[config.mk]
export PLATFORM = ihp-sg13g2
export DESIGN_NAME = set_ctrl
export DESIGN_NICKNAME = d
export VERILOG_FILES = /design/src/rtl/set_ctrl.sv
export SDC_FILE = /design/constraint.sdc
export NUM_CORES = 1
export LEC_CHECK = 0
export ABC_AREA = 1
export BUFFER_PORTS_ARGS = -buffer_cell sg13g2_buf_2
export CORE_ASPECT_RATIO = 1.1
export CORE_MARGIN = 20
export CORE_UTILIZATION = 30
export DETAILED_ROUTE_END_ITERATION = 10
export PLACE_DENSITY = 0.51
export RECOVER_POWER = 100
export SLEW_MARGIN = 20
export SYNTH_ARGS = -nofsm -noshare
export SYNTH_HDL_FRONTEND = slang
export SYNTH_SLANG_ARGS = --single-unit
[constraint.sdc]
create_clock -name i_clk -period 1.1 [get_ports i_clk]
set_input_delay 0.055 -clock i_clk [delete_from_list [all_inputs] [get_ports i_clk]]
set_output_delay 0.055 -clock i_clk [all_outputs]
set_load 0.05 [all_outputs]
[src/rtl/set_ctrl.sv]
`default_nettype none
// =============================================================================
// set_ctrl : clock time-set controller (debounced mode/adjust buttons,
//            auto-repeat, blink mask and idle timeout)
// Revision : 1.0
// =============================================================================
module set_ctrl #(
    parameter int DEB_TICKS     = 4,
    parameter int REPEAT_TICKS  = 8,
    parameter int BLINK_TICKS   = 16,
    parameter int TIMEOUT_TICKS = 64
) (
    input  logic       i_clk,
    input  logic       i_rst_n,
    input  logic       i_tick,
    input  logic       i_btn_mode,
    input  logic       i_btn_adj,
    output logic       o_run_en,
    output logic       o_inc_hr,
    output logic       o_inc_min,
    output logic       o_clr_sec,
    output logic [1:0] o_blank,
    output logic [1:0] o_mode
);

    typedef enum logic [1:0] {
        ST_RUN     = 2'd0,
        ST_SET_HR  = 2'd1,
        ST_SET_MIN = 2'd2,
        ST_BAD     = 2'd3
    } state_t;

    localparam int c_DW = $clog2(DEB_TICKS + 1);
    localparam int c_RW = $clog2(REPEAT_TICKS + 1);
    localparam int c_BW = $clog2(BLINK_TICKS + 1);
    localparam int c_TW = $clog2(TIMEOUT_TICKS + 1);

    localparam logic [c_DW-1:0] c_DEB_LAST = c_DW'(DEB_TICKS - 1);
    localparam logic [c_RW-1:0] c_REP_LAST = c_RW'(REPEAT_TICKS - 1);
    localparam logic [c_BW-1:0] c_BLK_LAST = c_BW'(BLINK_TICKS - 1);
    localparam logic [c_TW-1:0] c_TMO_LAST = c_TW'(TIMEOUT_TICKS - 1);

    logic [1:0] w_raw;
    logic [1:0] w_press;
    logic [1:0] w_stable;

    assign w_raw = {i_btn_adj, i_btn_mode};

    // index 0 = mode button, index 1 = adjust button
    generate
        for (genvar g = 0; g < 2; g++) begin : g_deb
            logic            r_s1;
            logic            r_s2;
            logic            r_stable;
            logic            r_press;
            logic [c_DW-1:0] r_cnt;

            always_ff @(posedge i_clk or negedge i_rst_n) begin
                if (!i_rst_n) begin
                    r_s1     <= 1'b0;
                    r_s2     <= 1'b0;
                    r_stable <= 1'b0;
                    r_press  <= 1'b0;
                    r_cnt    <= '0;
                end else begin
                    r_s1    <= w_raw[g];
                    r_s2    <= r_s1;
                    r_press <= 1'b0;
                    if (i_tick) begin
                        if (r_s2 == r_stable) begin
                            r_cnt <= '0;
                        end else if (r_cnt == c_DEB_LAST) begin
                            r_stable <= r_s2;
                            r_cnt    <= '0;
                            r_press  <= r_s2;
                        end else begin
                            r_cnt <= r_cnt + 1'b1;
                        end
                    end
                end
            end

            assign w_press[g]  = r_press;
            assign w_stable[g] = r_stable;
        end
    endgenerate

    state_t          r_state;
    state_t          w_next;
    logic [c_RW-1:0] r_rep_cnt;
    logic [c_TW-1:0] r_tmo_cnt;
    logic [c_BW-1:0] r_blk_cnt;
    logic            r_phase;
    logic            r_inc_hr;
    logic            r_inc_min;
    logic            r_clr_sec;

    logic w_mode_p;
    logic w_adj_p;
    logic w_adj_hi;
    logic w_in_set;
    logic w_tmo_fire;
    logic w_rep_fire;
    logic w_state_chg;
    logic w_inc_hr;
    logic w_inc_min;
    logic w_clr_sec;

    assign w_mode_p    = w_press[0];
    assign w_adj_p     = w_press[1];
    assign w_adj_hi    = w_stable[1];
    assign w_in_set    = (r_state == ST_SET_HR) || (r_state == ST_SET_MIN);
    assign w_tmo_fire  = w_in_set && i_tick && !(|w_press) && (r_tmo_cnt == c_TMO_LAST);
    assign w_rep_fire  = w_in_set && i_tick && w_adj_hi && !w_adj_p && (r_rep_cnt == c_REP_LAST);
    assign w_state_chg = (w_next != r_state);

    always_ff @(posedge i_clk or negedge i_rst_n) begin
        if (!i_rst_n) begin
            r_state <= ST_RUN;
        end else begin
            r_state <= w_next;
        end
    end

    // Mode press outranks timeout and increments; a simultaneous adj press is dropped.
    always_comb begin
        w_next    = r_state;
        w_inc_hr  = 1'b0;
        w_inc_min = 1'b0;
        w_clr_sec = 1'b0;
        case (r_state)
            ST_RUN: begin
                if (w_mode_p) w_next = ST_SET_HR;
            end
            ST_SET_HR: begin
                if (w_mode_p)                    w_next   = ST_SET_MIN;
                else if (w_tmo_fire)             w_next   = ST_RUN;
                else if (w_adj_p || w_rep_fire)  w_inc_hr = 1'b1;
            end
            ST_SET_MIN: begin
                if (w_mode_p) begin
                    w_next    = ST_RUN;
                    w_clr_sec = 1'b1;
                end else if (w_tmo_fire) begin
                    w_next = ST_RUN;
                end else if (w_adj_p || w_rep_fire) begin
                    w_inc_min = 1'b1;
                end
            end
            default: w_next = ST_RUN;
        endcase
    end

    always_ff @(posedge i_clk or negedge i_rst_n) begin
        if (!i_rst_n) begin
            r_rep_cnt <= '0;
            r_tmo_cnt <= '0;
            r_blk_cnt <= '0;
            r_phase   <= 1'b0;
        end else if (w_state_chg || !w_in_set) begin
            r_rep_cnt <= '0;
            r_tmo_cnt <= '0;
            r_blk_cnt <= '0;
            r_phase   <= 1'b0;
        end else begin
            if (w_adj_p || !w_adj_hi)  r_rep_cnt <= '0;
            else if (i_tick)           r_rep_cnt <= w_rep_fire ? '0 : r_rep_cnt + 1'b1;

            if (|w_press)              r_tmo_cnt <= '0;
            else if (i_tick)           r_tmo_cnt <= r_tmo_cnt + 1'b1;

            if (i_tick) begin
                if (r_blk_cnt == c_BLK_LAST) begin
                    r_blk_cnt <= '0;
                    r_phase   <= ~r_phase;
                end else begin
                    r_blk_cnt <= r_blk_cnt + 1'b1;
                end
            end
        end
    end

    always_ff @(posedge i_clk or negedge i_rst_n) begin
        if (!i_rst_n) begin
            r_inc_hr  <= 1'b0;
            r_inc_min <= 1'b0;
            r_clr_sec <= 1'b0;
        end else begin
            r_inc_hr  <= w_inc_hr;
            r_inc_min <= w_inc_min;
            r_clr_sec <= w_clr_sec;
        end
    end

    assign o_run_en  = (r_state == ST_RUN);
    assign o_mode    = r_state;
    assign o_inc_hr  = r_inc_hr;
    assign o_inc_min = r_inc_min;
    assign o_clr_sec = r_clr_sec;
    assign o_blank   = w_adj_hi ? 2'b00
                     : {r_phase & (r_state == ST_SET_HR), r_phase & (r_state == ST_SET_MIN)};

endmodule
`default_nettype wire

[ihp-sg13g2_excerpts/config.mk]
# Some lines of ihp-sg13g2/config.mk
# The design's config.mk overrides what is set with ?=.
export DONT_USE_CELLS += \
sg13g2_lgcp_1 \
sg13g2_sighold \
sg13g2_slgcp_1 \
sg13g2_dfrbp_2
export MIN_ROUTING_LAYER    ?= Metal2
export MAX_ROUTING_LAYER    ?= Metal5
[ihp-sg13g2_excerpts/tech.lef]
# Some lines of ihp-sg13g2/lef/sg13g2_tech.lef
LAYER Metal1
  TYPE ROUTING ;
  DIRECTION HORIZONTAL ;
  PITCH 0.42 ;
  WIDTH 0.16 ;
END Metal1
LAYER Metal2
  TYPE ROUTING ;
  DIRECTION VERTICAL ;
  PITCH 0.48 ;
  WIDTH 0.20 ;
END Metal2
LAYER Metal3
  TYPE ROUTING ;
  DIRECTION HORIZONTAL ;
  PITCH 0.42 ;
  WIDTH 0.20 ;
END Metal3
LAYER Metal4
  TYPE ROUTING ;
  DIRECTION VERTICAL ;
  PITCH 0.48 ;
  WIDTH 0.20 ;
END Metal4
LAYER Metal5
  TYPE ROUTING ;
  DIRECTION HORIZONTAL ;
  PITCH 0.42 ;
  WIDTH 0.20 ;
END Metal5
# Some lines of ihp-sg13g2/lef/sg13g2_stdcell.lef
SITE CoreSite
  CLASS CORE ;
  SIZE 0.48 BY 3.78 ;
END CoreSite
[ihp-sg13g2_excerpts/setRC.tcl]
# Some lines of ihp-sg13g2/setRC.tcl
# kohm/um and pF/um, for estimates until the routed wires are extracted.
set_layer_rc -layer Metal2 -resistance 2.53519E-03 -capacitance 1.69121E-04
set_layer_rc -layer Metal3 -resistance 1.54329E-03 -capacitance 1.82832E-04
set_layer_rc -layer Metal4 -resistance 6.31424E-04 -capacitance 1.66454E-04
set_layer_rc -layer Metal5 -resistance 6.84051E-04 -capacitance 8.57431E-05
set_wire_rc -signal -resistance 2.07259E-03 -capacitance 1.73072E-04
set_wire_rc -clock -resistance 2.48603E-03 -capacitance 1.44812E-04
[ihp-sg13g2_excerpts/cells.lib]
/* An excerpt, not the whole library; the values are those that the flow read. It holds, for a
   selection of cell families, the type with the most total area after synthesis of the first run.
   It also covers part of the worst setup path after layout of the first run. Some of that path's
   arcs have their delay table, in full. The other tables are samples, cut to their first index
   points. Other cells, attributes and tables are omitted. */
/* ihp-sg13g2/lib/sg13g2_stdcell_typ_1p20V_25C.lib */
library (sg13g2_stdcell_typ_1p20V_25C) {
  delay_model : table_lookup;
  capacitive_load_unit (1,pf);
  leakage_power_unit : "1pW";
  time_unit : "1ns";
  voltage_unit : "1V";
  nom_temperature : 25;
  nom_voltage : 1.2;
  operating_conditions (sg13g2_stdcell_typ_1p20V_25C) {
    process : 1;
    temperature : 25;
    voltage : 1.2;
  }
  lu_table_template (TIMING_DELAY_7x7ds1) {
    variable_1 : input_net_transition;
    variable_2 : total_output_net_capacitance;
  }
  power_lut_template (passive_POWER_7x1ds1) {
    variable_1 : input_transition_time;
  }
  cell (sg13g2_buf_1) {
    area : 7.2576;
    pin (X) {
      direction : "output";
      function : "A";
      timing () {
        related_pin : "A";
        timing_sense : positive_unate;
        timing_type : combinational;
        cell_rise (TIMING_DELAY_7x7ds1) {
          index_1 ("0.0186, 0.0966, 0.174, 0.3294, 0.6408, 1.263, 2.5074");
          index_2 ("0.001, 0.0234, 0.039, 0.0648, 0.108, 0.18, 0.3");
          values ( \
            "0.0497009, 0.115315, 0.158891, 0.230819, 0.350969, 0.551218, 0.884669", \
            "0.0829743, 0.149228, 0.192875, 0.26469, 0.385024, 0.585176, 0.91895", \
            "0.103788, 0.170779, 0.214343, 0.286279, 0.406452, 0.606907, 0.940268", \
            "0.132908, 0.202704, 0.246186, 0.317797, 0.437829, 0.63809, 0.971759", \
            "0.172056, 0.249008, 0.292117, 0.363637, 0.483223, 0.683356, 1.01661", \
            "0.224761, 0.315172, 0.358203, 0.429152, 0.5489, 0.747993, 1.08054", \
            "0.295565, 0.406667, 0.45348, 0.525325, 0.64542, 0.845755, 1.1786" \
          );
        }
      }
    }
    pin (A) {
      direction : "input";
      capacitance : 0.00226339;
    }
  }
  cell (sg13g2_dfrbpq_1) {
    area : 48.9888;
    cell_leakage_power : 510.516;
    pin (Q) {
      direction : "output";
      function : "IQ";
      timing () {
        related_pin : "CLK";
        timing_sense : non_unate;
        timing_type : rising_edge;
        cell_rise (TIMING_DELAY_7x7ds1) {
          index_1 ("0.0186, 0.0966, 0.174, 0.3294, 0.6408, 1.263, 2.5074");
          index_2 ("0.001, 0.0234, 0.039, 0.0648, 0.108, 0.18, 0.3");
          values ( \
            "0.156312, 0.221556, 0.264872, 0.336742, 0.456284, 0.655461, 0.98727", \
            "0.193883, 0.259702, 0.303134, 0.374646, 0.494267, 0.693571, 1.02603", \
            "0.219552, 0.28525, 0.328671, 0.400172, 0.519756, 0.718981, 1.05283", \
            "0.258003, 0.323679, 0.367198, 0.438686, 0.558207, 0.75734, 1.0894", \
            "0.313349, 0.378983, 0.422406, 0.494019, 0.613563, 0.812697, 1.14462", \
            "0.389671, 0.455303, 0.498808, 0.570266, 0.689911, 0.889149, 1.22102", \
            "0.492522, 0.55849, 0.601935, 0.673454, 0.793027, 0.992345, 1.32417" \
          );
        }
      }
    }
    pin (CLK) {
      direction : "input";
      capacitance : 0.00276968;
      internal_power () {
        rise_power (passive_POWER_7x1ds1) {
          index_1 ("0.0186, 0.0966, 0.174");
          values ( \
            "0.0110468, 0.0106605, 0.0106869" \
          );
        }
      }
    }
    pin (D) {
      direction : "input";
      capacitance : 0.00141962;
    }
    pin (RESET_B) {
      direction : "input";
      capacitance : 0.00508666;
    }
    ff (IQ,IQN) {
      clear : "RESET_B'";
      clocked_on : "CLK";
      next_state : "D";
    }
  }
  cell (sg13g2_inv_1) {
    area : 5.4432;
    cell_leakage_power : 63.0032;
    pin (Y) {
      direction : "output";
      function : "!(A)";
      timing () {
        related_pin : "A";
        timing_sense : negative_unate;
        timing_type : combinational;
        cell_fall (TIMING_DELAY_7x7ds1) {
          index_1 ("0.0186, 0.0966, 0.174, 0.3294, 0.6408, 1.263, 2.5074");
          index_2 ("0.001, 0.0234, 0.039, 0.0648, 0.108, 0.18, 0.3");
          values ( \
            "0.0198838, 0.0721482, 0.106608, 0.163526, 0.258838, 0.417664, 0.68239", \
            "0.0396842, 0.11785, 0.155482, 0.21366, 0.309006, 0.467732, 0.732414", \
            "0.0504068, 0.151895, 0.196172, 0.259858, 0.357974, 0.517016, 0.781368", \
            "0.0639681, 0.20284, 0.259958, 0.33725, 0.447722, 0.613551, 0.87889", \
            "0.0825663, 0.278092, 0.355484, 0.457674, 0.59548, 0.788178, 1.07181", \
            "0.10692, 0.382434, 0.493138, 0.633677, 0.820791, 1.06594, 1.40599", \
            "0.138582, 0.518518, 0.678865, 0.883179, 1.1421, 1.4823, 1.92415" \
          );
        }
      }
    }
    pin (A) {
      direction : "input";
      capacitance : 0.00286745;
    }
  }
  cell (sg13g2_nand2_1) {
    area : 7.2576;
    cell_leakage_power : 81.2456;
    pin (Y) {
      direction : "output";
      function : "!(A*B)";
    }
    pin (A) {
      direction : "input";
      capacitance : 0.00288593;
    }
    pin (B) {
      direction : "input";
      capacitance : 0.00297812;
    }
  }
  cell (sg13g2_nor2_1) {
    area : 7.2576;
    cell_leakage_power : 82.9235;
    pin (Y) {
      direction : "output";
      function : "!(A+B)";
    }
    pin (A) {
      direction : "input";
      capacitance : 0.00304068;
    }
    pin (B) {
      direction : "input";
      capacitance : 0.00291906;
    }
  }
  cell (sg13g2_xnor2_1) {
    area : 14.5152;
    cell_leakage_power : 194.767;
    pin (Y) {
      direction : "output";
      function : "!(A^B)";
    }
    pin (A) {
      direction : "input";
      capacitance : 0.00562179;
    }
    pin (B) {
      direction : "input";
      capacitance : 0.00508831;
    }
  }
}
* Word level (Yosys, flattened, before mapping)
Index checks and enable logic that the tools add are counted.
** Cells by class
- Bitwise logic cells :: 5
- Reduce and logical (&&, ||, !) cells :: 23
- Equal/unequal tests :: 10
- Mux-type cells :: 36
- $add $sub $neg :: 5
** Operator list (number)
- $mux W7 :: 3
- $mux W1 :: 16
- $mux W4 :: 4
- $mux W5 :: 3
- $mux W3 :: 4
- $mux W2 :: 5
- $add A7 B1 Y7 const B :: 1
- $eq A7 B6 Y1 const B :: 1
- $add A3 B1 Y3 const B :: 2
- $eq A3 B2 Y1 const B :: 2
- $logic_and A1 B1 Y1 :: 6
- $pmux W2 S3 :: 1
- $reduce_and A3 Y1 :: 2
- $reduce_bool A3 Y1 :: 2
- $add A5 B1 Y5 const B :: 1
- $eq A5 B4 Y1 const B :: 1
- $add A4 B1 Y4 const B :: 1
- $eq A4 B3 Y1 const B :: 1
- $logic_not A1 Y1 :: 4
- $logic_or A1 B1 Y1 :: 4
- $reduce_bool A2 Y1 :: 2
- $not A1 Y1 :: 3
- $and A1 B1 Y1 :: 2
- $eq A1 B1 Y1 :: 2
- other kinds (6) :: 6
** Word-level totals
- Output and inout bits :: 8
- Register bits after elaboration :: 36

* Longest topological paths before layout
Gate-level depths: netlist of the first run.
- Depth in word-level cells :: 12
- Gate-level depth with buffers :: 8
- Gate-level depth less buffers :: 7

* Worst setup path after synthesis of the first run
OpenSTA, ideal clock, no wires.
- Path kind :: register to output
- Start point :: reg r_state[1] (netlist: o_mode[1])
- End point :: out o_blank[0]
- Path slack :: -0.110 ns
- Arrival time :: 1.155 ns
- Cell stages (with the launch flop) :: 3
- Data required time :: 1.045 ns
- Cell sequence :: dfrbpq_1 > inv_1 > nor4_1
** Between the ends
- Cells in the longest elaborated chain, start to end :: 3
** Ends and longest elaborated chain
- start, declared :: line 88 : state_t r_state;
- start signal, assigned :: line 121 : r_state <= w_next;
- $eq A2 B2 Y1 :: line 201 : : {r_phase & (r_state == ST_SET_HR), r_phase & (r_state == ST_SET_MIN)};
- $and A1 B1 Y1 :: line 201
- $mux W2 :: line 200 : assign o_blank = w_adj_hi ? 2'b00
- end, declared :: line 22 : output logic [1:0] o_blank,
Every way passes these cells.

* Final worst setup path of the first run
Ends and elaborated chain as after synthesis.

* Cells and area after synthesis of the first run, for the excerpt's cell types
** Cells by type
- dfrbpq_1 :: number 36, total area 1763.6 µm²
- nor2_1 :: number 29, total area 210.5 µm²
- nand2_1 :: number 21, total area 152.4 µm²
- inv_1 :: number 26, total area 141.5 µm²
- xnor2_1 :: number 8, total area 116.1 µm²
- other types (17) :: number 51, total area 542.5 µm²
- all cells :: number 171, total area 2926.6 µm²

* Worst setup path after layout of the first run, arc by arc
Extracted parasitics: loads include the wires, and delays are computed at the effective capacitance, not at the whole load.
** Start of the path
- Path kind :: register to output
- Clock arrival at the launching flip-flop :: 0.2223 ns
** Arcs
- dfrbpq_1 :: pins CLK->Q, edges rise->rise, wire delay to the input 0.0000 ns, input transition 0.0401 ns, fanout 2, load capacitance 0.0095 pF, arc delay 0.1915 ns
- buf_1 :: pins A->X, edges rise->rise, wire delay to the input 0.0001 ns, input transition 0.0482 ns, fanout 5, load capacitance 0.0238 pF, arc delay 0.1292 ns
- inv_1 :: pins A->Y, edges rise->fall, wire delay to the input 0.0001 ns, input transition 0.1032 ns, fanout 4, load capacitance 0.0198 pF, arc delay 0.1077 ns
- nor4_2 :: pins C->Y, edges fall->rise, wire delay to the input 0.0001 ns, input transition 0.0861 ns, fanout 1, load capacitance 0.0036 pF, arc delay 0.1279 ns
- buf_2 :: pins A->X, edges rise->rise, wire delay to the input 0.0000 ns, input transition 0.0976 ns, fanout 1, load capacitance 0.0572 pF, arc delay 0.1788 ns
** End of the path
- Arrival time :: 0.9590 ns
- Data required time :: 1.0450 ns
- Path slack :: 0.0860 ns

==> results.py, run 1 <==
metrics = {
    "run_status": {
        "status": "finished, final reports clean",
    },
    "timing": {
        "fin_tns_setup_ns": 0,
        "drv_fanout": 0,
        "worst_pin_slew_ns": 0.231,
        "rsz0062_at_grt": "false",
        "finalHoldViolations": 0,
        "relSlewSlack_pct": 90.8,
        "finalMaxSlewViolations": 0,
        "setup_viol": 0,
        "min_period_ns": 1.01,
        "fmax_mhz": 986,
        "fin_skew_ns": 0.00389,
        "min_period_over_period_pct": 92.2,
    },
    "final_layout": {
        "syn2layout_area_growth_pct": 12.6,
        "finalNetCount": 212,
        "stdcell_area_sq_um": 3290,
        "stdcell_count": 209,
        "antenna_cells": 0,
        "final_core_util_pct": 35.8,
        "drive_gt1_share_pct": 10.5,
    },
    "synthesis": {
        "ys_warn_count": 1,
        "synth_ff_type": "dfrbpq_1",
        "syn_nets": 176,
        "synth_cells": 171,
        "synth_top_cells_by_area": "dfrbpq_1, nor2_1, nand2_1",
        "ys_top_cells_by_count": "dfrbpq_1, nor2_1, inv_1",
        "synth.avg_cell_area_sq_um": 17.1,
        "synth_top_cell_by_area": "dfrbpq_1",
        "synth_cell_type_count": 22,
        "seq_area_frac_synth_pct": 60.3,
        "yosysMostFrequentCell": "dfrbpq_1",
        "yosys.area.top_type_share_pct": 60.3,
        "synth-seq-cells": 36,
        "synth_area_sq_um": 2930,
    },
    "cts": {
        "cts_buffers": 9,
        "cts_resized": 0,
        "cts_tree": "built",
        "cts.sinks": 36,
        "htreeDepth": 3,
        "clk_pin_slew_ns": 0.04,
        "cts.path.max_buffers": 2,
        "clock_latency_ns": 0.22,
        "cts_root_buf": "buf_4",
    },
    "global_routing": {
        "grt.total_usage_pct": 3.39,
        "grt_pass1_vias": 1220,
        "grt_pass1_wl_microns": 6830,
        "antenna_found_initial": 0,
        "grt.overflow.total": 0,
        "grt_max_degree": 9,
    },
    "placement": {
        "placed_cell_area_sq_um": 3110,
        "dp_cells": 191,
        "place_congestion": 0.475,
        "hpwl_microns": 3070,
        "port_buffers": 12,
    },
    "worst_setup_path": {
        "required_ns": 1.04,
        "path_class": "flop to output port",
        "crit_path_start_kind": "flop",
        "critPathCaptureType": "output port",
        "r2r-end": "r_blk_cnt[2]$_DFFE_PN0P_",
        "regToRegSetupSlack_ns": 0.14,
        "path_max_fanout": 5,
        "r2r-start": "o_mode[0]$_DFF_PN0_",
        "reg2regPathDepth": 7,
        "critPathArrivalTime_ns": 0.96,
    },
    "power_and_ir_drop": {
        "p_per_area_nw_per_um2": 1020,
        "peakVddDrop_mv": 4.69,
        "p_leak_uw": 0.380,
        "power_uw": 3350,
    },
    "drt": {
        "dr_wl_metal3_microns": 2000,
        "first_pass_iters": 4,
        "wl_per_cell_microns": 19.9,
        "vias": 1135,
        "drc": 0,
        "first_iter_violations": 65,
        "topRoutingLayerUsed": "Metal4",
        "vias_per_cell": 5.43,
        "wl_metal4_microns": 65,
        "ant_nets": 0,
        "finalWirelength_microns": 4150,
        "wl_metal2_microns": 2090,
    },
    "floorplan": {
        "dieArea_sq_um": 19300,
        "die_y_microns": 144,
        "fp.coreArea_sq_um": 9200,
        "start_util_pct": 31.8,
        "chipWidth_microns": 134,
        "ios": 13,
        "num_tap_cells": 0,
        "fp-row-count": 26,
    },
    "worst_hold_path": {
        "hp-start": "i_tick",
        "worstHoldPathCells": 3,
        "hold_end": "g_deb[1].r_cnt[0]$_DFFE_PN0P_",
        "min-delay-path-class": "input pin to flop",
    },
    "run": {
        "maxCapViolations": 0,
    },
}
## cell usage in the layout, fill, tap and decap left out
cell type,count
dfrbpq_1,36
inv_1,30
nor2_1,29
nand2_1,22
buf_1,20
nor3_1,11
buf_4,10
xnor2_1,8
a21oi_1,6
nand3_1,5
o21ai_1,5
buf_2,5
nand4_1,4
nor2b_1,4
xor2_1,3
nor4_2,2
nor3_2,2
dlygate4sd3_1,2
nor2_2,1
and3_1,1
nor2b_2,1
and2_1,1
buf_8,1
## how the worst max path moves through the flow
stage	start	cells past startpoint	slack, ns	end
after detailed placement	o_mode[0]$_DFF_PN0_	6	0.06	r_blk_cnt[4]$_DFFE_PN0P_
after floorplan	o_mode[0]$_DFF_PN0_	6	0.05	r_blk_cnt[3]$_DFFE_PN0P_
final	o_mode[1]$_DFF_PN0_	4	0.09	o_blank[0]
after global placement	o_mode[0]$_DFF_PN0_	6	0.08	r_blk_cnt[3]$_DFFE_PN0P_
after CTS	o_mode[0]$_DFF_PN0_	6	0.05	r_blk_cnt[0]$_DFFE_PN0P_
after global routing	o_mode[1]$_DFF_PN0_	4	0.008	o_blank[0]
## worst max-delay path: stages (launching register included)
cell      delay (ns)
dfrbpq_1        0.19
buf_1           0.13
inv_1           0.11
nor4_2          0.13
buf_2           0.18
## per-layer routing
metal,track usage [%],vias up
Metal1,-,645
Metal3,5.82,12
Metal4,0,0
Metal5,0,-
Metal2,8.03,478
## repair_timing
| item | 4_1_cts | 5_1_grt |
|---|---|---|
| endpoints found under the hold margin | 2 | 0 |
| hold buffers | 2 | 0 |
| setup buffers | 0 | 3 |
| setup endpoints to repair | 0 | 11 |
## area by class of cell
| type | instances | area (sq um) |
|---|---|---|
| Fill cell | 593 | 5900 |
| Sequential cell | 36 | 1760 |
| Multi-Input combinational cell | 105 | 976 |
| Timing Repair Buffer | 29 | 261 |
| Inverter | 26 | 142 |
| Clock buffer | 9 | 131 |
| Clock inverter | 4 | 21.8 |
## metrics by stage
| step | setup WS (ns) | hold slack [ns] |
|---|---|---|
| 2_1_floorplan | 0.0511 | 0.0872 |
| 3_3_place_gp | 0.0822 | 0.146 |
| 3_5_place_dp | 0.0573 | 0.146 |
| 4_1_cts | 0.0505 | 0.0513 |
| 5_1_grt | 0.00807 | 0.0779 |
| 6_report | 0.0860 | 0.0824 |
## report_power, final
group / internal, uW / switching, uW / total (uW)
clock network: 310 / 303 / 614
logic: 243 / 393 / 636
registers: 2020 / 77.0 / 2100
total: 2570 / 774 / 3350
## cell families (layout without fill, tap and decap cells)
group           count (synthesis)  count (layout)  synth area share (%)
compound gates                 11              11                  3.41
xor+xnor                       11              11                  5.46
simple gates                   83              83                  24.1
buf+inv                        30              68                  6.76
flops                          36              36                  60.3
## registers in the layout, indices dropped and copies added (netlist names), 2 cells and up
| name | count |
|---|---|
| g_deb.r_cnt | 6 |
| g_deb.r_press | 2 |
| g_deb.r_s1 | 2 |
| g_deb.r_s2 | 2 |
| g_deb.r_stable | 2 |
| o_mode | 2 |
| r_blk_cnt | 5 |
| r_rep_cnt | 4 |
| r_tmo_cnt | 7 |
No activity file was read; power rests on OpenSTA's default activity.
==> run 2: changes to the inputs <==
- REMOVE_ABC_BUFFERS: unset -> 1
==> results.py, run 2 (synthesis gave the netlist of run 1 again) <==
metrics = {
    "timing": {
        "final.setup.worst_slack_ns": 0.110,
        "min_period_over_period_pct": 90.0,
        "min_period_ns": 0.990,
        "worst_pin_slew_ns": 0.231,
        "setup_viol": 0,
        "fin_tns_setup_ns": 0,
        "fmax_mhz": 1010,
        "drv_fanout": 0,
        "finalMaxSlewViolations": 0,
        "fin_skew_ns": 0.00451,
        "relSlewSlack_pct": 90.8,
        "finalHoldViolations": 0,
        "rsz0062_at_grt": "false",
    },
    "final_layout": {
        "final_core_util_pct": 35.4,
        "drive_gt1_share_pct": 10.1,
        "nFillCells": 605,
        "stdcell_count": 207,
        "largest_registers": "r_tmo_cnt x7, g_deb.r_cnt x6, r_blk_cnt x5",
        "final_cell_mix": "dfrbpq_1, inv_1, nor2_1",
        "largest_reg_flops": 7,
        "stdcell_area_sq_um": 3260,
        "syn2layout_area_growth_pct": 11.4,
        "antenna_cells": 0,
        "regMostFlops": "r_tmo_cnt",
        "finalNetCount": 210,
        "final_common_cell": "dfrbpq_1",
    },
    "worst_setup_path": {
        "path_max_fanout": 5,
        "r2r-end": "r_blk_cnt[1]$_DFFE_PN0P_",
        "path_class": "flop to output port",
        "required_ns": 1.04,
        "crit_chain": "buf_1 > inv_1 > nor4_2 > buf_8",
        "r2r-start": "o_mode[0]$_DFF_PN0_",
        "regToRegSetupSlack_ns": 0.12,
        "critPathMaxStageDelay_ns": 0.19,
        "crit_start": "o_mode[1]$_DFF_PN0_",
        "crit_slowest_cell": "dfrbpq_1",
        "reg2regPathDepth": 6,
        "crit_buf_inv": 3,
        "critPathArrivalTime_ns": 0.93,
        "cp_top_family": "buffers and inverters",
        "critPathCaptureType": "output port",
        "crit_path_start_kind": "flop",
    },
    "cts": {
        "clk_pin_slew_ns": 0.04,
        "cts.sinks": 36,
        "cts_tree": "built",
        "htreeDepth": 3,
        "clock_latency_ns": 0.23,
        "cts_buffers": 9,
        "cts_root_buf": "buf_4",
        "cts.path.max_buffers": 2,
    },
    "floorplan": {
        "fp.coreArea_sq_um": 9200,
        "num_tap_cells": 0,
        "die_y_microns": 144,
        "dieArea_sq_um": 19300,
        "fp-row-count": 26,
        "start_util_pct": 31.8,
        "chipWidth_microns": 134,
        "ios": 13,
    },
    "global_routing": {
        "grt.total_usage_pct": 3.57,
        "grt_max_degree": 9,
        "grt_pass1_wl_microns": 7160,
        "antenna_found_initial": 0,
        "grt_pass1_vias": 1225,
        "grt.overflow.total": 0,
    },
    "drt": {
        "ant_nets": 0,
        "drc": 0,
        "vias": 1101,
        "first_iter_violations": 38,
        "wl_per_cell_microns": 20.6,
        "vias_per_cell": 5.32,
        "finalWirelength_microns": 4260,
        "first_pass_iters": 4,
    },
    "power_and_ir_drop": {
        "power_frac_clock_pct": 18.6,
        "combPwrFrac_pct": 17.3,
        "peakVddDrop_mv": 8.85,
        "sw_frac_of_total_pct": 23.1,
        "switchingPower_uw": 756,
        "p_per_area_nw_per_um2": 1000,
        "seqPwrFrac_pct": 64.1,
        "p_int_uw": 2520,
        "p_leak_uw": 0.380,
    },
    "run_status": {
        "status": "finished, final reports clean",
    },
    "placement": {
        "dp_slack_ns": 0.0991,
        "hpwl_microns": 3090,
        "placed_cell_area_sq_um": 3070,
        "port_buffers": 12,
        "place_congestion": 0.465,
        "dp_cells": 191,
    },
    "run": {
        "maxCapViolations": 0,
    },
    "worst_hold_path": {
        "hold_end": "g_deb[0].r_cnt[0]$_DFFE_PN0P_",
        "hp-start": "i_tick",
        "min-delay-path-class": "input pin to flop",
        "worstHoldPathCells": 3,
    },
}
-- run 2: how the worst max path moves through the flow --
stage,to,slack [ns],depth (start not counted)
after CTS,o_blank[1],0.04,4
after floorplan,o_blank[0],-0.11,2
after global placement,r_tmo_cnt[4]$_DFFE_PN0P_,0.13,5
after global routing,o_blank[0],0.01,4
final,o_blank[0],0.11,4
after detailed placement,r_tmo_cnt[4]$_DFFE_PN0P_,0.1,5
-- run 2: area by class of cell --
type	instances	area, sq um	area share (%)
flip-flops and latches	36	1760	54.1
multi-input cells	105	962	29.5
repair buffers	27	241	7.40
inverters	26	142	4.34
clock buffers	9	131	4.01
clock inverters	4	21.8	0.668
-- run 2: tightest hold or removal path, cell delays in order --
cell and delay (ns):
buf_2 0.09, a21oi_1 0.09, nor2b_1 0.03
-- run 2: timing repair --
| action | CTS | global route |
|---|---|---|
| cloned | 0 | 0 |
| endpoints found under the setup margin | 1 | 9 |
| hold endpoints to repair | 2 | 0 |
| gates resized for setup | 2 | 3 |
| pin swaps | 0 | 1 |
| hold buffers | 2 | 0 |
| setup buffers | 0 | 1 |
-- run 2: per-stage QoR --
step                      total power (uW)  hold WS, ns
after global routing                  3440       0.0741
after detailed placement              2690        0.147
final                                 3270       0.0649
after floorplan                       2490       0.0872
after CTS                             3320       0.0597
after global placement                2690        0.146
-- run 2: power by group through the flow --
stage	registers, uW	clock network, uW	logic, uW
after floorplan	2150	0	341
after global placement	2110	0	572
after detailed placement	2120	0	575
after CTS	2100	643	584
after global routing	2110	698	636
final	2100	610	565
-- run 2: metal layers --
layer	track usage, %	vias to the layer above	routed length, microns
Metal1	-	637	-
Metal4	0	2	58
Metal2	8.96	451	2200
Metal3	5.73	11	1990
Metal5	0	-	6
==> run 3: changes to the inputs <==
- GPL_TIMING_DRIVEN: unset -> 1
- PLACE_DENSITY: 0.51 -> unset
==> results.py, run 3 (synthesis gave the netlist of run 1 again) <==
metrics = {
    "global_routing": {
        "grt_pass1_vias": 1188,
        "grt_pass1_wl_microns": 6680,
        "grt.total_usage_pct": 3.30,
        "grt.overflow.total": 0,
        "antenna_found_initial": 0,
        "grt_max_degree": 9,
    },
    "run_status": {
        "status": "finished, final reports clean",
    },
    "placement": {
        "port_buffers": 12,
        "hpwl_microns": 2950,
        "place_congestion": 0.468,
        "placed_cell_area_sq_um": 3080,
    },
    "final_layout": {
        "regMostFlops": "r_tmo_cnt",
        "final_common_cell": "dfrbpq_1",
        "stdcell_area_sq_um": 3310,
        "final_cell_mix": "dfrbpq_1, nor2_1, inv_1",
        "largest_reg_flops": 7,
        "drive_gt1_share_pct": 11.5,
        "nFillCells": 596,
        "largest_registers": "r_tmo_cnt x7, g_deb.r_cnt x6, r_blk_cnt x5",
        "finalNetCount": 212,
        "syn2layout_area_growth_pct": 13.1,
        "multiInputGateArea_sq_um": 976,
        "ff_latch_area_sq_um": 1760,
        "antenna_cells": 0,
    },
    "power_and_ir_drop": {
        "combPwrFrac_pct": 18.7,
        "p_int_uw": 2560,
        "p_per_area_nw_per_um2": 1000,
        "switchingPower_uw": 764,
        "sw_frac_of_total_pct": 23.0,
        "p_leak_uw": 0.379,
        "power_frac_clock_pct": 18.2,
        "seqPwrFrac_pct": 63.1,
        "peakVddDrop_mv": 6.53,
    },
    "cts": {
        "cts_tree": "built",
        "clock_latency_ns": 0.22,
        "cts.path.max_buffers": 2,
        "cts.sinks": 36,
        "htreeDepth": 3,
        "cts_buffers": 9,
        "cts_root_buf": "buf_4",
        "clk_pin_slew_ns": 0.04,
    },
    "floorplan": {
        "chipWidth_microns": 134,
        "dieArea_sq_um": 19300,
        "start_util_pct": 31.8,
        "num_tap_cells": 0,
        "fp-row-count": 26,
        "ios": 13,
        "die_y_microns": 144,
        "fp.coreArea_sq_um": 9200,
    },
    "timing": {
        "min_period_over_period_pct": 90.7,
        "rsz0062_at_grt": "false",
        "min_period_ns": 0.997,
        "worst_pin_slew_ns": 0.228,
        "finalHoldViolations": 0,
        "fin_skew_ns": 0.00430,
        "fmax_mhz": 1000,
        "finalMaxSlewViolations": 0,
        "setup_viol": 0,
        "relSlewSlack_pct": 90.9,
        "fin_tns_setup_ns": 0,
        "drv_fanout": 0,
    },
    "worst_setup_path": {
        "r2r-start": "o_mode[0]$_DFF_PN0_",
        "path_max_fanout": 7,
        "critPathArrivalTime_ns": 0.94,
        "crit_slowest_cell": "dfrbpq_1",
        "crit_start": "o_mode[0]$_DFF_PN0_",
        "crit_chain": "buf_2 > inv_1 > nor4_1 > buf_4",
        "crit_path_start_kind": "flop",
        "required_ns": 1.04,
        "critPathCaptureType": "output port",
        "path_class": "flop to output port",
        "critPathMaxStageDelay_ns": 0.20,
    },
    "run": {
        "maxCapViolations": 0,
    },
    "worst_hold_path": {
        "min-delay-path-class": "input pin to flop",
        "hp-start": "i_tick",
    },
    "drt": {
        "vias": 1107,
        "ant_nets": 0,
        "first_pass_iters": 2,
        "wl_per_cell_microns": 18.9,
        "first_iter_violations": 62,
        "finalWirelength_microns": 3960,
        "vias_per_cell": 5.30,
        "drc": 0,
    },
}
-- run 3: changes by cell type in the layout (fill, tap and decap cells not counted), sizes merged --
cell  previous run  this run
buf             34        36
-- run 3: layout make-up --
type | instances | area share, %
clock inverters | 4 | 0.658
multi-input cells | 105 | 29.5
flip-flops and latches | 36 | 53.3
clock buffers | 9 | 3.95
repair buffers | 29 | 8.33
inverters | 26 | 4.33
-- run 3: per-stage QoR --
step	total power (uW)	utilization (%)	std cells	hold slack, ns	setup WS [ns]
2_1_floorplan	2490	-	167	0.0872	-0.110
3_3_place_gp	2710	33.5	191	0.146	0.146
3_5_place_dp	2720	33.5	191	0.147	0.0934
4_1_cts	3340	35.7	206	0.0731	0.0206
5_1_grt	3480	36.0	209	0.0772	0.000610
6_report	3330	36.0	209	0.0801	0.103
-- run 3: power groups by stage --
| stage | Combinational [uW] | Sequential (uW) | Clock [uW] |
|---|---|---|---|
| after CTS | 610 | 2100 | 628 |
| final | 623 | 2100 | 606 |
| after detailed placement | 599 | 2120 | 0 |
| after floorplan | 341 | 2150 | 0 |
| after global placement | 600 | 2110 | 0 |
| after global routing | 691 | 2110 | 680 |
-- run 3: worst paths after layout --
kind / cells after the start / slack, ns / end
max: 4 / 0.10 / o_blank[1]
min: 3 / 0.08 / g_deb[1].r_cnt[0]$_DFFE_PN0P_
max reg2reg: 6 / 0.11 / r_rep_cnt[0]$_DFFE_PN0P_
min reg2reg: 0 / 0.19 / g_deb[0].r_s2$_DFF_PN0_
max in group asynchronous: 2 / 0.66 / o_inc_min$_DFF_PN0_
min in group asynchronous: 1 / 0.15 / r_rep_cnt[1]$_DFFE_PN0P_
-- run 3: repair_timing --
item                                    4_1_cts  5_1_grt
gates resized for setup                       2        4
hold buffers                                  2        0
setup buffers                                 0        3
endpoints found under the setup margin        1        9
endpoints found under the hold margin         2        0
-- run 3: worst max-delay path: cells and delay by family, from the launching register on --
family / cells / cell delay, ns
flip-flops: 1 / 0.20
AND/OR/NAND/NOR: 1 / 0.16
buffers and inverters: 3 / 0.36
-- run 3: metal layers --
metal	vias up	routed length (microns)	GRT usage, %
Metal5	-	0	0
Metal4	0	23	0
Metal3	8	1830	5.43
Metal2	458	2100	8.10
Metal1	641	-	-
